## config.mk

```make
export PLATFORM = asap7
export DESIGN_NAME = qam_iq_demod
export DESIGN_NICKNAME = d
export VERILOG_FILES = /design/src/rtl/qam_pkg.sv /design/src/rtl/qam_slicer.sv /design/src/rtl/qam_iq_demod.sv
export SDC_FILE = /design/constraint.sdc
export NUM_CORES = 2
export LEC_CHECK = 0
export ABC_AREA = 1
export BUFFER_PORTS_ARGS = -buffer_cell BUFx2_ASAP7_75t_R
export CAP_MARGIN = 10
export CORE_MARGIN = 2
export CORE_UTILIZATION = 45
export CORNER = WC
export CTS_CLUSTER_DIAMETER = 25
export DETAILED_ROUTE_END_ITERATION = 6
export GPL_ROUTABILITY_DRIVEN = 0
export PLACE_DENSITY = 0.6
export RECOVER_POWER = 50
export SYNTH_ARGS = -nofsm -noshare
export SYNTH_HDL_FRONTEND = slang
export SYNTH_SLANG_ARGS = --single-unit
```

## constraint.sdc

```tcl
# times in ps, capacitances in fF
create_clock -name clk -period 1689 [get_ports clk]
set_input_delay 253.35 -clock clk [delete_from_list [all_inputs] [get_ports clk]]
set_output_delay 253.35 -clock clk [all_outputs]
set_load 0.5 [all_outputs]
```

## src/rtl/qam_pkg.sv

```systemverilog
// Shared 16-QAM definitions: Gray-coded axis levels (common with the transmit mapper)
// and the accumulator sizing helper.
package qam_pkg;

  localparam logic [1:0] QAM_LVL_M3 = 2'b00;
  localparam logic [1:0] QAM_LVL_M1 = 2'b01;
  localparam logic [1:0] QAM_LVL_P1 = 2'b11;
  localparam logic [1:0] QAM_LVL_P3 = 2'b10;

  // Full-precision product width plus growth for summing sym_len products
  function automatic int acc_width(input int data_width, input int sym_len);
    return 2 * data_width + $clog2(sym_len);
  endfunction

endpackage

```

## src/rtl/qam_slicer.sv

```systemverilog
// One-axis 16-QAM decision: compares a signed symbol sum against +/- an unsigned
// inner/outer threshold and returns the Gray-coded level.
module qam_slicer
  import qam_pkg::*;
#(
  parameter int ACC_WIDTH = 34
) (
  input  logic [ACC_WIDTH-1:0] sum,
  input  logic [ACC_WIDTH-2:0] thresh,
  output logic [1:0]           lvl
);

  logic signed [ACC_WIDTH-1:0] sum_s;
  logic signed [ACC_WIDTH-1:0] t_pos_s;
  logic signed [ACC_WIDTH-1:0] t_neg_s;

  assign sum_s   = $signed(sum);
  assign t_pos_s = $signed({1'b0, thresh});
  // Zero-extended threshold is at most 2^(W-1)-1, so its negation always fits
  assign t_neg_s = -t_pos_s;

  // Decision regions, outermost first; T=0 collapses to a pure sign decision
  always_comb begin
    lvl = QAM_LVL_M3;
    if (sum_s >= t_pos_s) begin
      lvl = QAM_LVL_P3;
    end else if (sum_s[ACC_WIDTH-1] == 1'b0) begin
      lvl = QAM_LVL_P1;
    end else if (sum_s >= t_neg_s) begin
      lvl = QAM_LVL_M1;
    end else begin
      lvl = QAM_LVL_M3;
    end
  end

endmodule

```

## src/rtl/qam_iq_demod.sv

```systemverilog
// Coherent I/Q correlator with integrate-and-dump and 16-QAM slicing.
// Optional QAM_IQ_DEMOD_SOFT_OUT_EN exposes the registered symbol sums as soft_i/soft_q.
module qam_iq_demod
  import qam_pkg::*;
#(
  parameter int DATA_WIDTH = 16,
  parameter int SYM_LEN    = 64,
  parameter int ACC_WIDTH  = acc_width(DATA_WIDTH, SYM_LEN)
) (
  input  logic                  clk,
  input  logic                  rst,
  input  logic                  in_valid,
  input  logic [DATA_WIDTH-1:0] rx_sample,
  input  logic [DATA_WIDTH-1:0] lo_cos,
  input  logic [DATA_WIDTH-1:0] lo_sin,
  input  logic                  sym_start,
  input  logic [ACC_WIDTH-2:0]  thresh,
  output logic                  sym_valid,
  output logic [1:0]            sym_i,
  output logic [1:0]            sym_q
`ifdef QAM_IQ_DEMOD_SOFT_OUT_EN
  ,
  output logic [ACC_WIDTH-1:0]  soft_i,
  output logic [ACC_WIDTH-1:0]  soft_q
`endif
);

  localparam int PW    = 2 * DATA_WIDTH;
  localparam int CNT_W = $clog2(SYM_LEN);
  localparam logic [CNT_W-1:0] CNT_LAST = CNT_W'(SYM_LEN - 1);
  localparam logic [CNT_W-1:0] CNT_ONE  = CNT_W'(1);

  logic signed [PW-1:0]        prod_i_s;
  logic signed [PW-1:0]        prod_q_s;
  logic signed [ACC_WIDTH-1:0] p_i_r;
  logic signed [ACC_WIDTH-1:0] p_q_r;
  logic                        v1_r;
  logic                        st1_r;
  logic signed [ACC_WIDTH-1:0] acc_i_r;
  logic signed [ACC_WIDTH-1:0] acc_q_r;
  logic [CNT_W-1:0]            cnt_r;
  logic signed [ACC_WIDTH-1:0] sum_i_s;
  logic signed [ACC_WIDTH-1:0] sum_q_s;
  logic                        dump_s;
  logic [1:0]                  lvl_i_s;
  logic [1:0]                  lvl_q_s;

  // Q uses -(rx*sin) because the transmitter forms I*cos - Q*sin
  assign prod_i_s = PW'($signed(rx_sample)) * PW'($signed(lo_cos));
  assign prod_q_s = -(PW'($signed(rx_sample)) * PW'($signed(lo_sin)));

  // Stage 1: register sign-extended products with their valid/start qualifiers
  always_ff @(posedge clk) begin
    if (rst) begin
      v1_r  <= 1'b0;
      st1_r <= 1'b0;
      p_i_r <= '0;
      p_q_r <= '0;
    end else if (in_valid) begin
      v1_r  <= 1'b1;
      st1_r <= sym_start;
      p_i_r <= ACC_WIDTH'(prod_i_s);
      p_q_r <= ACC_WIDTH'(prod_q_s);
    end else begin
      v1_r  <= 1'b0;
      st1_r <= 1'b0;
    end
  end

  assign sum_i_s = acc_i_r + p_i_r;
  assign sum_q_s = acc_q_r + p_q_r;
  // A start on the last count restarts the symbol instead of dumping it
  assign dump_s  = v1_r && !st1_r && (cnt_r == CNT_LAST);

  qam_slicer #(.ACC_WIDTH(ACC_WIDTH)) u_slicer_i (
    .sum    (sum_i_s),
    .thresh (thresh),
    .lvl    (lvl_i_s)
  );

  qam_slicer #(.ACC_WIDTH(ACC_WIDTH)) u_slicer_q (
    .sum    (sum_q_s),
    .thresh (thresh),
    .lvl    (lvl_q_s)
  );

  // Stage 2: integrate-and-dump with registered decision outputs
  always_ff @(posedge clk) begin
    if (rst) begin
      acc_i_r   <= '0;
      acc_q_r   <= '0;
      cnt_r     <= '0;
      sym_valid <= 1'b0;
      sym_i     <= 2'b00;
      sym_q     <= 2'b00;
    end else begin
      sym_valid <= 1'b0;
      if (v1_r) begin
        if (st1_r) begin
          acc_i_r <= p_i_r;
          acc_q_r <= p_q_r;
          cnt_r   <= CNT_ONE;
        end else if (dump_s) begin
          acc_i_r   <= '0;
          acc_q_r   <= '0;
          cnt_r     <= '0;
          sym_valid <= 1'b1;
          sym_i     <= lvl_i_s;
          sym_q     <= lvl_q_s;
        end else begin
          acc_i_r <= sum_i_s;
          acc_q_r <= sum_q_s;
          cnt_r   <= cnt_r + CNT_ONE;
        end
      end
    end
  end

`ifdef QAM_IQ_DEMOD_SOFT_OUT_EN
  // Soft sums captured alongside the hard decision for EVM / soft decoding
  always_ff @(posedge clk) begin
    if (rst) begin
      soft_i <= '0;
      soft_q <= '0;
    end else if (dump_s) begin
      soft_i <= sum_i_s;
      soft_q <= sum_q_s;
    end else begin
      soft_i <= soft_i;
      soft_q <= soft_q;
    end
  end
`else
  // Without soft outputs the final sums exist only combinationally at the slicers
`endif

endmodule

```

## asap7_excerpts/config.mk

```make
# Excerpt of asap7/config.mk
# The design's config.mk overrides what is set with ?=.
export DONT_USE_CELLS          = *x1p*_ASAP7* *xp*_ASAP7*
export DONT_USE_CELLS          += SDF* ICG*
export IO_PLACER_H             ?= M4
export IO_PLACER_V             ?= M5
export PLACE_DENSITY ?= 0.60
export MIN_ROUTING_LAYER       ?= M2
export MIN_CLK_ROUTING_LAYER   ?= M4
export MAX_ROUTING_LAYER       ?= M7
```

## asap7_excerpts/tech.lef

```lef
# Excerpt of asap7/lef/asap7_tech_1x_201209.lef
LAYER M2
  TYPE ROUTING ;
  DIRECTION HORIZONTAL ;
  WIDTH 0.018 ;
  PITCH 0.045 0.036 ;
END M2
LAYER M3
  TYPE ROUTING ;
  DIRECTION VERTICAL ;
  PITCH 0.036 ;
  WIDTH 0.018 ;
END M3
LAYER M4
  TYPE ROUTING ;
  DIRECTION HORIZONTAL ;
  PITCH 0.048 ;
  WIDTH 0.024 ;
END M4
LAYER M5
  TYPE ROUTING ;
  DIRECTION VERTICAL ;
  PITCH 0.048 ;
  WIDTH 0.024 ;
END M5
LAYER M6
  TYPE ROUTING ;
  DIRECTION HORIZONTAL ;
  PITCH 0.064 ;
  WIDTH 0.032 ;
END M6
LAYER M7
  TYPE ROUTING ;
  DIRECTION VERTICAL ;
  PITCH 0.064 ;
  WIDTH 0.032 ;
  TYPE ROUTING ;
  DIRECTION VERTICAL ;
END M7
# Excerpt of asap7/lef/asap7sc7p5t_28_R_1x_220121a.lef
SITE asap7sc7p5t
  CLASS CORE ;
  SIZE 0.054 BY 0.270 ;
END asap7sc7p5t
```

## asap7_excerpts/setRC.tcl

```tcl
# Excerpt of asap7/setRC.tcl
# Resistance in kohm and capacitance in fF, per um of wire. Final timing uses extracted values instead.
set_layer_rc -layer M2 -resistance 4.62311E-02 -capacitance 1.84542E-01
set_layer_rc -layer M3 -resistance 3.63251E-02 -capacitance 1.53955E-01
set_layer_rc -layer M4 -resistance 2.03083E-02 -capacitance 1.89434E-01
set_layer_rc -layer M5 -resistance 1.93005E-02 -capacitance 1.71593E-01
set_layer_rc -layer M6 -resistance 1.18619E-02 -capacitance 1.76146E-01
set_layer_rc -layer M7 -resistance 1.25311E-02 -capacitance 1.47030E-01
set_wire_rc -signal -resistance 3.23151E-02 -capacitance 1.73323E-01
set_wire_rc -clock -resistance 5.13971E-02 -capacitance 1.44549E-01
```

## asap7_excerpts/cells.lib

```liberty
/* Parts of the Liberty data used for synthesis and timing (excerpt, values as in the source).
   Cells: for some kinds of gate, the type with the most instances after synthesis. Some cells of
   the worst setup path after synthesis are included. Some of that path's arcs have their delay
   table, with only the index points near the path's slews and loads. Of an arc's conditions, only
   those that set its delay on the path are kept. Units and nominal conditions, the same in each
   file, are given once. Other cells, attributes and tables are omitted. */
/* asap7/lib/NLDM/asap7sc7p5t_AO_RVT_SS_nldm_211120.lib.gz */
library (asap7sc7p5t_AO_RVT_SS_nldm_211120) {
  delay_model : table_lookup;
  capacitive_load_unit (1,ff);
  leakage_power_unit : "1pW";
  time_unit : "1ps";
  voltage_unit : "1V";
  nom_temperature : 100;
  nom_voltage : 0.63;
  operating_conditions (PVT_0P63V_100C) {
    process : 1;
    temperature : 100;
    voltage : 0.63;
  }
  lu_table_template (delay_template_7x7_x1) {
    variable_1 : input_net_transition;
    variable_2 : total_output_net_capacitance;
  }
  cell (AO21x1_ASAP7_75t_R) {
    area : 0.08748;
    pin (Y) {
      direction : output;
      function : "(A1 * A2) + (B)";
      timing () {
        related_pin : "A1";
        timing_sense : positive_unate;
        timing_type : combinational;
        cell_fall (delay_template_7x7_x1) {
          index_1 ("20, 40, 80");
          index_2 ("1.44, 2.88");
          values ( \
            "38.566, 46.5066", \
            "44.5827, 52.5318", \
            "53.6596, 61.813" \
          );
        }
      }
    }
    pin (A1) {
      direction : input;
      capacitance : 0.514506;
    }
    pin (A2) {
      direction : input;
      capacitance : 0.528252;
    }
    pin (B) {
      direction : input;
      capacitance : 0.529141;
    }
  }
}
/* asap7/lib/NLDM/asap7sc7p5t_INVBUF_RVT_SS_nldm_220122.lib.gz */
library (asap7sc7p5t_INVBUF_RVT_SS_nldm_211120) {
  lu_table_template (delay_template_7x7_x1) {
    variable_1 : input_net_transition;
    variable_2 : total_output_net_capacitance;
  }
  cell (BUFx2_ASAP7_75t_R) {
    area : 0.0729;
    pin (Y) {
      direction : output;
      function : "A";
      timing () {
        related_pin : "A";
        timing_sense : positive_unate;
        timing_type : combinational;
        cell_fall (delay_template_7x7_x1) {
          index_1 ("5, 10, 20, 40");
          index_2 ("1.44, 2.88, 5.76, 11.52");
          values ( \
            "27.6902, 32.3373, 40.2369, 54.6986", \
            "29.3422, 33.9744, 41.8852, 56.3616", \
            "32.9584, 37.607, 45.5072, 60.0092", \
            "39.9892, 44.6455, 52.5143, 66.8659" \
          );
        }
      }
    }
    pin (A) {
      direction : input;
      capacitance : 0.5065;
    }
  }
  cell (INVx1_ASAP7_75t_R) {
    area : 0.04374;
    leakage_power () {
      value : 707.158;
    }
    pin (Y) {
      direction : output;
      function : "!A";
    }
    pin (A) {
      direction : input;
      capacitance : 0.578766;
    }
  }
  cell (INVx2_ASAP7_75t_R) {
    area : 0.05832;
    pin (Y) {
      direction : output;
      function : "!A";
      timing () {
        related_pin : "A";
        timing_sense : negative_unate;
        timing_type : combinational;
        cell_rise (delay_template_7x7_x1) {
          index_1 ("10, 20, 40");
          index_2 ("1.44, 2.88");
          values ( \
            "10.9434, 15.7006", \
            "14.43, 19.3887", \
            "19.1038, 26.0429" \
          );
        }
      }
    }
    pin (A) {
      direction : input;
      capacitance : 1.10936;
    }
  }
}
/* asap7/lib/NLDM/asap7sc7p5t_OA_RVT_SS_nldm_211120.lib.gz */
library (asap7sc7p5t_OA_RVT_SS_nldm_211120) {
  lu_table_template (delay_template_7x7_x1) {
    variable_1 : input_net_transition;
    variable_2 : total_output_net_capacitance;
  }
  cell (OAI21x1_ASAP7_75t_R) {
    area : 0.11664;
    pin (Y) {
      direction : output;
      function : "(!A1 * !A2) + (!B)";
      timing () {
        related_pin : "B";
        timing_sense : negative_unate;
        timing_type : combinational;
        when : "(!A1 * A2)";
        cell_fall (delay_template_7x7_x1) {
          index_1 ("20, 40");
          index_2 ("1.44, 2.88, 5.76");
          values ( \
            "19.6217, 26.0018, 38.6751", \
            "25.5968, 32.918, 45.6785" \
          );
        }
      }
    }
    pin (A1) {
      direction : input;
      capacitance : 1.02824;
    }
    pin (A2) {
      direction : input;
      capacitance : 0.874367;
    }
    pin (B) {
      direction : input;
      capacitance : 1.16756;
    }
  }
}
/* asap7/lib/NLDM/asap7sc7p5t_SIMPLE_RVT_SS_nldm_211120.lib.gz */
library (asap7sc7p5t_SIMPLE_RVT_SS_nldm_211120) {
  lu_table_template (delay_template_7x7_x1) {
    variable_1 : input_net_transition;
    variable_2 : total_output_net_capacitance;
  }
  cell (FAx1_ASAP7_75t_R) {
    area : 0.20412;
    leakage_power () {
      value : 2874.07;
    }
    pin (CON) {
      direction : output;
      function : "(!A * !B) + (!A * !CI) + (!B * !CI)";
    }
    pin (SN) {
      direction : output;
      function : "(A * B * !CI) + (A * !B * CI) + (!A * B * CI) + (!A * !B * !CI)";
      timing () {
        related_pin : "B";
        timing_sense : non_unate;
        timing_type : combinational;
        cell_fall (delay_template_7x7_x1) {
          index_1 ("20, 40, 80");
          index_2 ("0.72, 1.44");
          values ( \
            "60.97, 83.3713", \
            "66.6418, 88.9363", \
            "78.6443, 101.412" \
          );
        }
      }
    }
    pin (A) {
      direction : input;
      capacitance : 1.68142;
    }
    pin (B) {
      direction : input;
      capacitance : 1.83977;
    }
    pin (CI) {
      direction : input;
      capacitance : 1.3961;
    }
  }
  cell (NAND2x1_ASAP7_75t_R) {
    area : 0.08748;
    leakage_power () {
      value : 1019.9;
    }
    pin (Y) {
      direction : output;
      function : "(!A) + (!B)";
      timing () {
        related_pin : "B";
        timing_sense : negative_unate;
        timing_type : combinational;
        cell_fall (delay_template_7x7_x1) {
          index_1 ("5, 10, 20");
          index_2 ("0.72, 1.44");
          values ( \
            "9.04854, 12.295", \
            "10.6959, 13.9157", \
            "13.6523, 17.3212" \
          );
        }
      }
    }
    pin (A) {
      direction : input;
      capacitance : 0.924899;
    }
    pin (B) {
      direction : input;
      capacitance : 0.924444;
    }
  }
  cell (OR3x1_ASAP7_75t_R) {
    area : 0.08748;
    pin (Y) {
      direction : output;
      function : "(A) + (B) + (C)";
      timing () {
        related_pin : "A";
        timing_sense : positive_unate;
        timing_type : combinational;
        cell_fall (delay_template_7x7_x1) {
          index_1 ("10, 20");
          index_2 ("0.72, 1.44, 2.88");
          values ( \
            "41.0128, 46.5391, 55.5728", \
            "43.2267, 48.7517, 57.772" \
          );
        }
      }
    }
    pin (A) {
      direction : input;
      capacitance : 0.549179;
    }
    pin (B) {
      direction : input;
      capacitance : 0.510903;
    }
    pin (C) {
      direction : input;
      capacitance : 0.511424;
    }
  }
}
```

Use of the excerpt's cells after synthesis
Instances and area: INVx1 (count 1098, area 48.027 um2); NAND2x1 (count 595, area 52.051 um2); FAx1 (count 461, area 94.099 um2); AO21x1 (count 249, area 21.783 um2); OAI21x1 (count 222, area 25.894 um2); BUFx2 (count 210, area 15.309 um2); OR3x1 (count 41, area 3.587 um2); INVx2 (count 14, area 0.816 um2); types not in the excerpt (36) (count 2330, area 305.743 um2); total (count 5220, area 567.308 um2).

Cell delays on the worst setup path before layout
No wires, ideal clock.

Kind: input-to-reg. Input arrival: 253.4 ps.

Arc by arc: BUFx2 (timing arc A to Y, edge in and out fall to fall, input slew 0.0 ps, load 5.77 fF, arc delay 38.6 ps); BUFx2 (timing arc A to Y, edge in and out fall to fall, input slew 35.5 ps, load 5.63 fF, arc delay 50.6 ps); BUFx2 (timing arc A to Y, edge in and out fall to fall, input slew 35.1 ps, load 7.22 fF, arc delay 54.4 ps); NAND2x1 (timing arc A to Y, edge in and out fall to rise, input slew 42.7 ps, load 4.17 fF, arc delay 51.3 ps); FAx1 (timing arc CI to SN, edge in and out rise to fall, input slew 72.9 ps, load 3.26 fF, arc delay 153.9 ps); INVx1 (timing arc A to Y, edge in and out fall to rise, input slew 109.8 ps, load 5.97 fF, arc delay 81.5 ps); AO21x1 (timing arc A2 to Y, edge in and out rise to rise, input slew 106.5 ps, load 8.93 fF, arc delay 100.4 ps); FAx1 (timing arc CI to CON, edge in and out rise to fall, input slew 132.2 ps, load 1.83 fF, arc delay 66.4 ps); FAx1 (timing arc CON to SN, edge in and out fall to rise, input slew 77.7 ps, load 0.58 fF, arc delay 33.7 ps); INVx1 (timing arc A to Y, edge in and out rise to fall, input slew 67.0 ps, load 1.68 fF, arc delay 31.2 ps); FAx1 (timing arc A to SN, edge in and out fall to fall, input slew 32.9 ps, load 0.58 fF, arc delay 61.1 ps); INVx1 (timing arc A to Y, edge in and out fall to rise, input slew 37.3 ps, load 1.84 fF, arc delay 28.7 ps); FAx1 (timing arc B to SN, edge in and out rise to fall, input slew 35.6 ps, load 0.58 fF, arc delay 61.0 ps); INVx1 (timing arc A to Y, edge in and out fall to rise, input slew 35.2 ps, load 1.68 fF, arc delay 26.9 ps); FAx1 (timing arc A to SN, edge in and out rise to fall, input slew 33.1 ps, load 1.85 fF, arc delay 100.0 ps); XOR2x2 (timing arc B to Y, edge in and out fall to fall, input slew 69.1 ps, load 2.83 fF, arc delay 60.6 ps); AO21x1 (timing arc A1 to Y, edge in and out fall to fall, input slew 26.7 ps, load 1.56 fF, arc delay 41.2 ps); AO21x1 (timing arc B to Y, edge in and out fall to fall, input slew 23.5 ps, load 1.07 fF, arc delay 38.0 ps); AND2x2 (timing arc B to Y, edge in and out fall to fall, input slew 18.7 ps, load 0.55 fF, arc delay 30.3 ps); OR3x1 (timing arc A to Y, edge in and out fall to fall, input slew 11.3 ps, load 0.58 fF, arc delay 40.2 ps); INVx1 (timing arc A to Y, edge in and out fall to rise, input slew 17.5 ps, load 1.17 fF, arc delay 17.3 ps); OAI21x1 (timing arc B to Y, edge in and out rise to fall, input slew 22.1 ps, load 1.99 fF, arc delay 22.7 ps); INVx2 (timing arc A to Y, edge in and out fall to rise, input slew 32.8 ps, load 0.92 fF, arc delay 15.2 ps); NAND2x1 (timing arc B to Y, edge in and out rise to fall, input slew 16.8 ps, load 1.03 fF, arc delay 14.2 ps); AOI21x1 (timing arc A1 to Y, edge in and out fall to rise, input slew 16.6 ps, load 0.52 fF, arc delay 15.9 ps).

Arrival time: 1488.5 ps. Required time: 1659.0 ps. Setup slack: 170.5 ps.

==> flow_metrics.py <==
metrics = {
    "global_routing": {
        "grt_max_degree": 59,
        "grt_pass1_wl_mm": 19.5,
        "grt_pass1_vias": 36100,
        "track_usage_pct": 9.58,
        "grt_overflow": 0,
    },
    "hold_path": {
        "whs_path_depth": 1,
        "hold_path_end": "acc_i_r[37]",
        "hold_class": "reg2reg",
        "min-delay-start": "acc_i_r[37]",
    },
    "finish": {
        "drive_gt1_share_pct": 26.7,
        "area_growth_pct": 1.46,
        "diodes": 0,
        "final_cell_mix": "INVx1 (1,097), NAND2x1 (595), FAx1 (461)",
        "mostFrequentLayoutCell": "INVx1",
        "nets": 5678,
    },
    "synthesis": {
        "synth_compound_area_share_pct": 20.0,
        "ys_warn_count": 1,
        "async_flop_share_pct": 0,
        "avgSynthCellArea_sq_um": 0.109,
        "syn_inst": 5220,
        "synthSimpleGateAreaFrac_pct": 28.0,
        "synth_fa_ha_area_share_pct": 17.7,
        "synth_comb_area_leader": "simple AND/OR/NAND/NOR gates",
        "yosysUniqueCellTypes": 44,
        "synth_nets": 5770,
        "netlist_area_sq_um": 567,
        "yosysSeqAreaShare_pct": 7.86,
        "synth_xor_area_share_pct": 14.6,
        "ys_ff_latch": 153,
        "synthFlopType": "DFFHQNx1",
    },
    "route": {
        "drt_iter0_markers": 836,
        "wl_mm": 12.4,
        "ant_nets": 0,
        "drcViolationCount": 0,
        "routed-via-count": 38900,
        "post_drt_via_cell_ratio": 7.12,
        "drt_first_pass_iters": 4,
        "routedWlPerCell_microns": 2.27,
    },
    "worst_setup_path": {
        "worst_setup_path_end_kind": "flop",
        "critPathBufInv": 6,
        "crit_type": "in2reg",
        "cp_top_family": "adder cells",
        "r2r_setup_slack_ps": 574,
        "r2r_start": "st1_r",
        "arrival_ps": 1536,
        "startpoint_type": "input port",
        "r2r_end": "acc_i_r[1]",
        "critPathRequiredTime_ps": 1765,
        "slowest_stage": "FAx1",
        "r2r_cells": 9,
        "slowest_delay_ps": 171,
        "worst-path-max-fanout": 22,
        "crit_chain": "BUFx2, NAND2x1, FAx1, INVx1, AO21x1, FAx1, INVx1, FAx1, INVx1, FAx1, INVx1, FAx1, XOR2x2, AND3x1, AND2x2, INVx1, OA21x2, OAI21x1, XNOR2x2, AOI21x1",
    },
    "sta": {
        "holdWs_ps": 91.6,
        "worstMarginPinSlew_ps": 502,
        "maxSlewHeadroom_pct": -56.9,
        "fmax_mhz": 685,
        "tns_ps": 0,
        "fin_crit_sh_pct": 86.4,
        "maxSlewViolCount": 94,
        "finalHoldViolCount": 0,
        "post-route-min-period_ps": 1460,
        "setup_viol": 0,
        "rsz0062_at_grt": "no",
        "fin_skew_ps": 10.8,
    },
    "place": {
        "dp_hpwl_mm": 10.7,
        "io_buffers": 93,
    },
    "status": {
        "violations": "max-slew violations",
        "status": "finished, violations left",
    },
    "clock_tree": {
        "cts_resized": 0,
        "worstSkewPairLatency_ps": 118,
        "clk_path_buf_depth": 2,
        "cts_buffers": 17,
        "postCtsSetupBuffers": 0,
        "tritoncts": "done",
        "cts_root_buf": "BUFx8",
        "clock-sinks": 153,
        "ctsHoldBuffers": 0,
        "clkTransAtPathRegs_ps": 19,
        "htreeDepth": 4,
    },
    "floorplanning": {
        "row_count": 130,
        "die_y_microns": 39.5,
        "core-area_sq_mm": 0.00124,
        "io_pins": 94,
        "die-area_sq_mm": 0.00156,
        "initial_core_util_pct": 45.6,
        "die_x_microns": 39.5,
    },
    "run": {
        "max-cap-violations": 0,
    },
}
## worst reg2reg max path, delay by kind of cell, from the launching register on
| kind | cells | stage delay, ps |
|---|---|---|
| simple gates | 3 | 194 |
| buf+inv | 4 | 555 |
| compound gates | 2 | 166 |
| flops | 1 | 175 |
## per-stage QoR
step / cell area (sq um) / utilization, % / setup WS (ps) / instances
CTS: 576 / 46.3 / 235 / 5467
detailed placement: 568 / 45.7 / 119 / 5435
floorplan: 567 / - / 170 / 5220
finish: 576 / 46.3 / 229 / 5467
global placement: 568 / 45.7 / 130 / 5435
global route: 576 / 46.3 / 159 / 5467
## cells by family (layout without fill, tap and decap cells)
logic type,Yosys count,after routing
simple gates,1701,1701
buf+inv,1350,1271
flops,153,153
compound gates,993,993
fa+ha+maj,510,510
xor+xnor,513,513
## state kept, by name, indices dropped and copies added, names as in the netlist
| register | flops |
|---|---|
| cnt_r | 6 |
| sym_valid | 1 |
| sym_q | 2 |
| p_q_r | 32 |
| acc_i_r | 38 |
| v1_r | 1 |
| p_i_r | 32 |
| sym_i | 2 |
| st1_r | 1 |
| acc_q_r | 38 |
## worst max path at each step
stage	startpoint	endpoint	slack (ps)	cells after the start
6_report	rx_sample[15]	p_q_r[28]	229	20
5_1_grt	rx_sample[15]	p_q_r[30]	159	23
3_5_place_dp	rx_sample[15]	p_q_r[28]	119	20
2_1_floorplan	rx_sample[15]	p_q_r[30]	170	24
3_3_place_gp	rx_sample[15]	p_q_r[30]	130	22
4_1_cts	rx_sample[15]	p_q_r[28]	235	20
## cell type report
class / count / area [sq um]
clock buffer: 27 / 7.25
clock inverter: 5 / 0.510
fill: 6864 / 668
inverter: 1112 / 48.9
multi-input combinational: 3717 / 455
sequential: 153 / 44.6
tap: 326 / 9.51
timing repair buffer: 127 / 9.58
## cell usage after synthesis, types with 8 or more instances
cell	count	share of area, %
OA211x2	25	0.51
XNOR2x2	92	2.6
NOR2x1	416	6.4
OA21x2	111	2.0
NOR2x2	12	0.31
BUFx3	12	0.19
AO22x1	12	0.28
AO32x1	8	0.16
AO221x1	11	0.28
FAx1	461	17
BUFx6f	8	0.21
XOR2x2	392	11
INVx1	1098	8.5
AND3x1	49	0.76
AO21x1	249	3.8
MAJx2	49	1.1
OAI21x1	222	4.6
OR3x1	41	0.63
XOR2x1	10	0.31
NAND2x2	23	0.59
DFFHQNx1	153	7.9
AOI21x1	270	5.6
AOI22x1	10	0.26
NAND3x1	46	1.3
BUFx2	210	2.7
NOR3x1	29	0.82
AOI221x1	56	2.0
AND2x2	450	6.9
INVx2	14	0.14
NAND2x1	595	9.2
OR2x2	21	0.32
XNOR2x1	19	0.59
## per-layer routing
layer / global-route usage, % / vias to the layer above / wire length (microns)
M1: - / 14600 / -
M2: 24.3 / 22500 / 5170
M3: 19.4 / 1746 / 6110
M4: 1.43 / 106 / 967
M5: 1.20 / 0 / 178
M6: 0 / 0 / 0
M7: 0 / - / 0
Power is left out: the tool's default activity adds up to more than one toggle a clock period on the data nets, which glitch-free logic cannot reach.
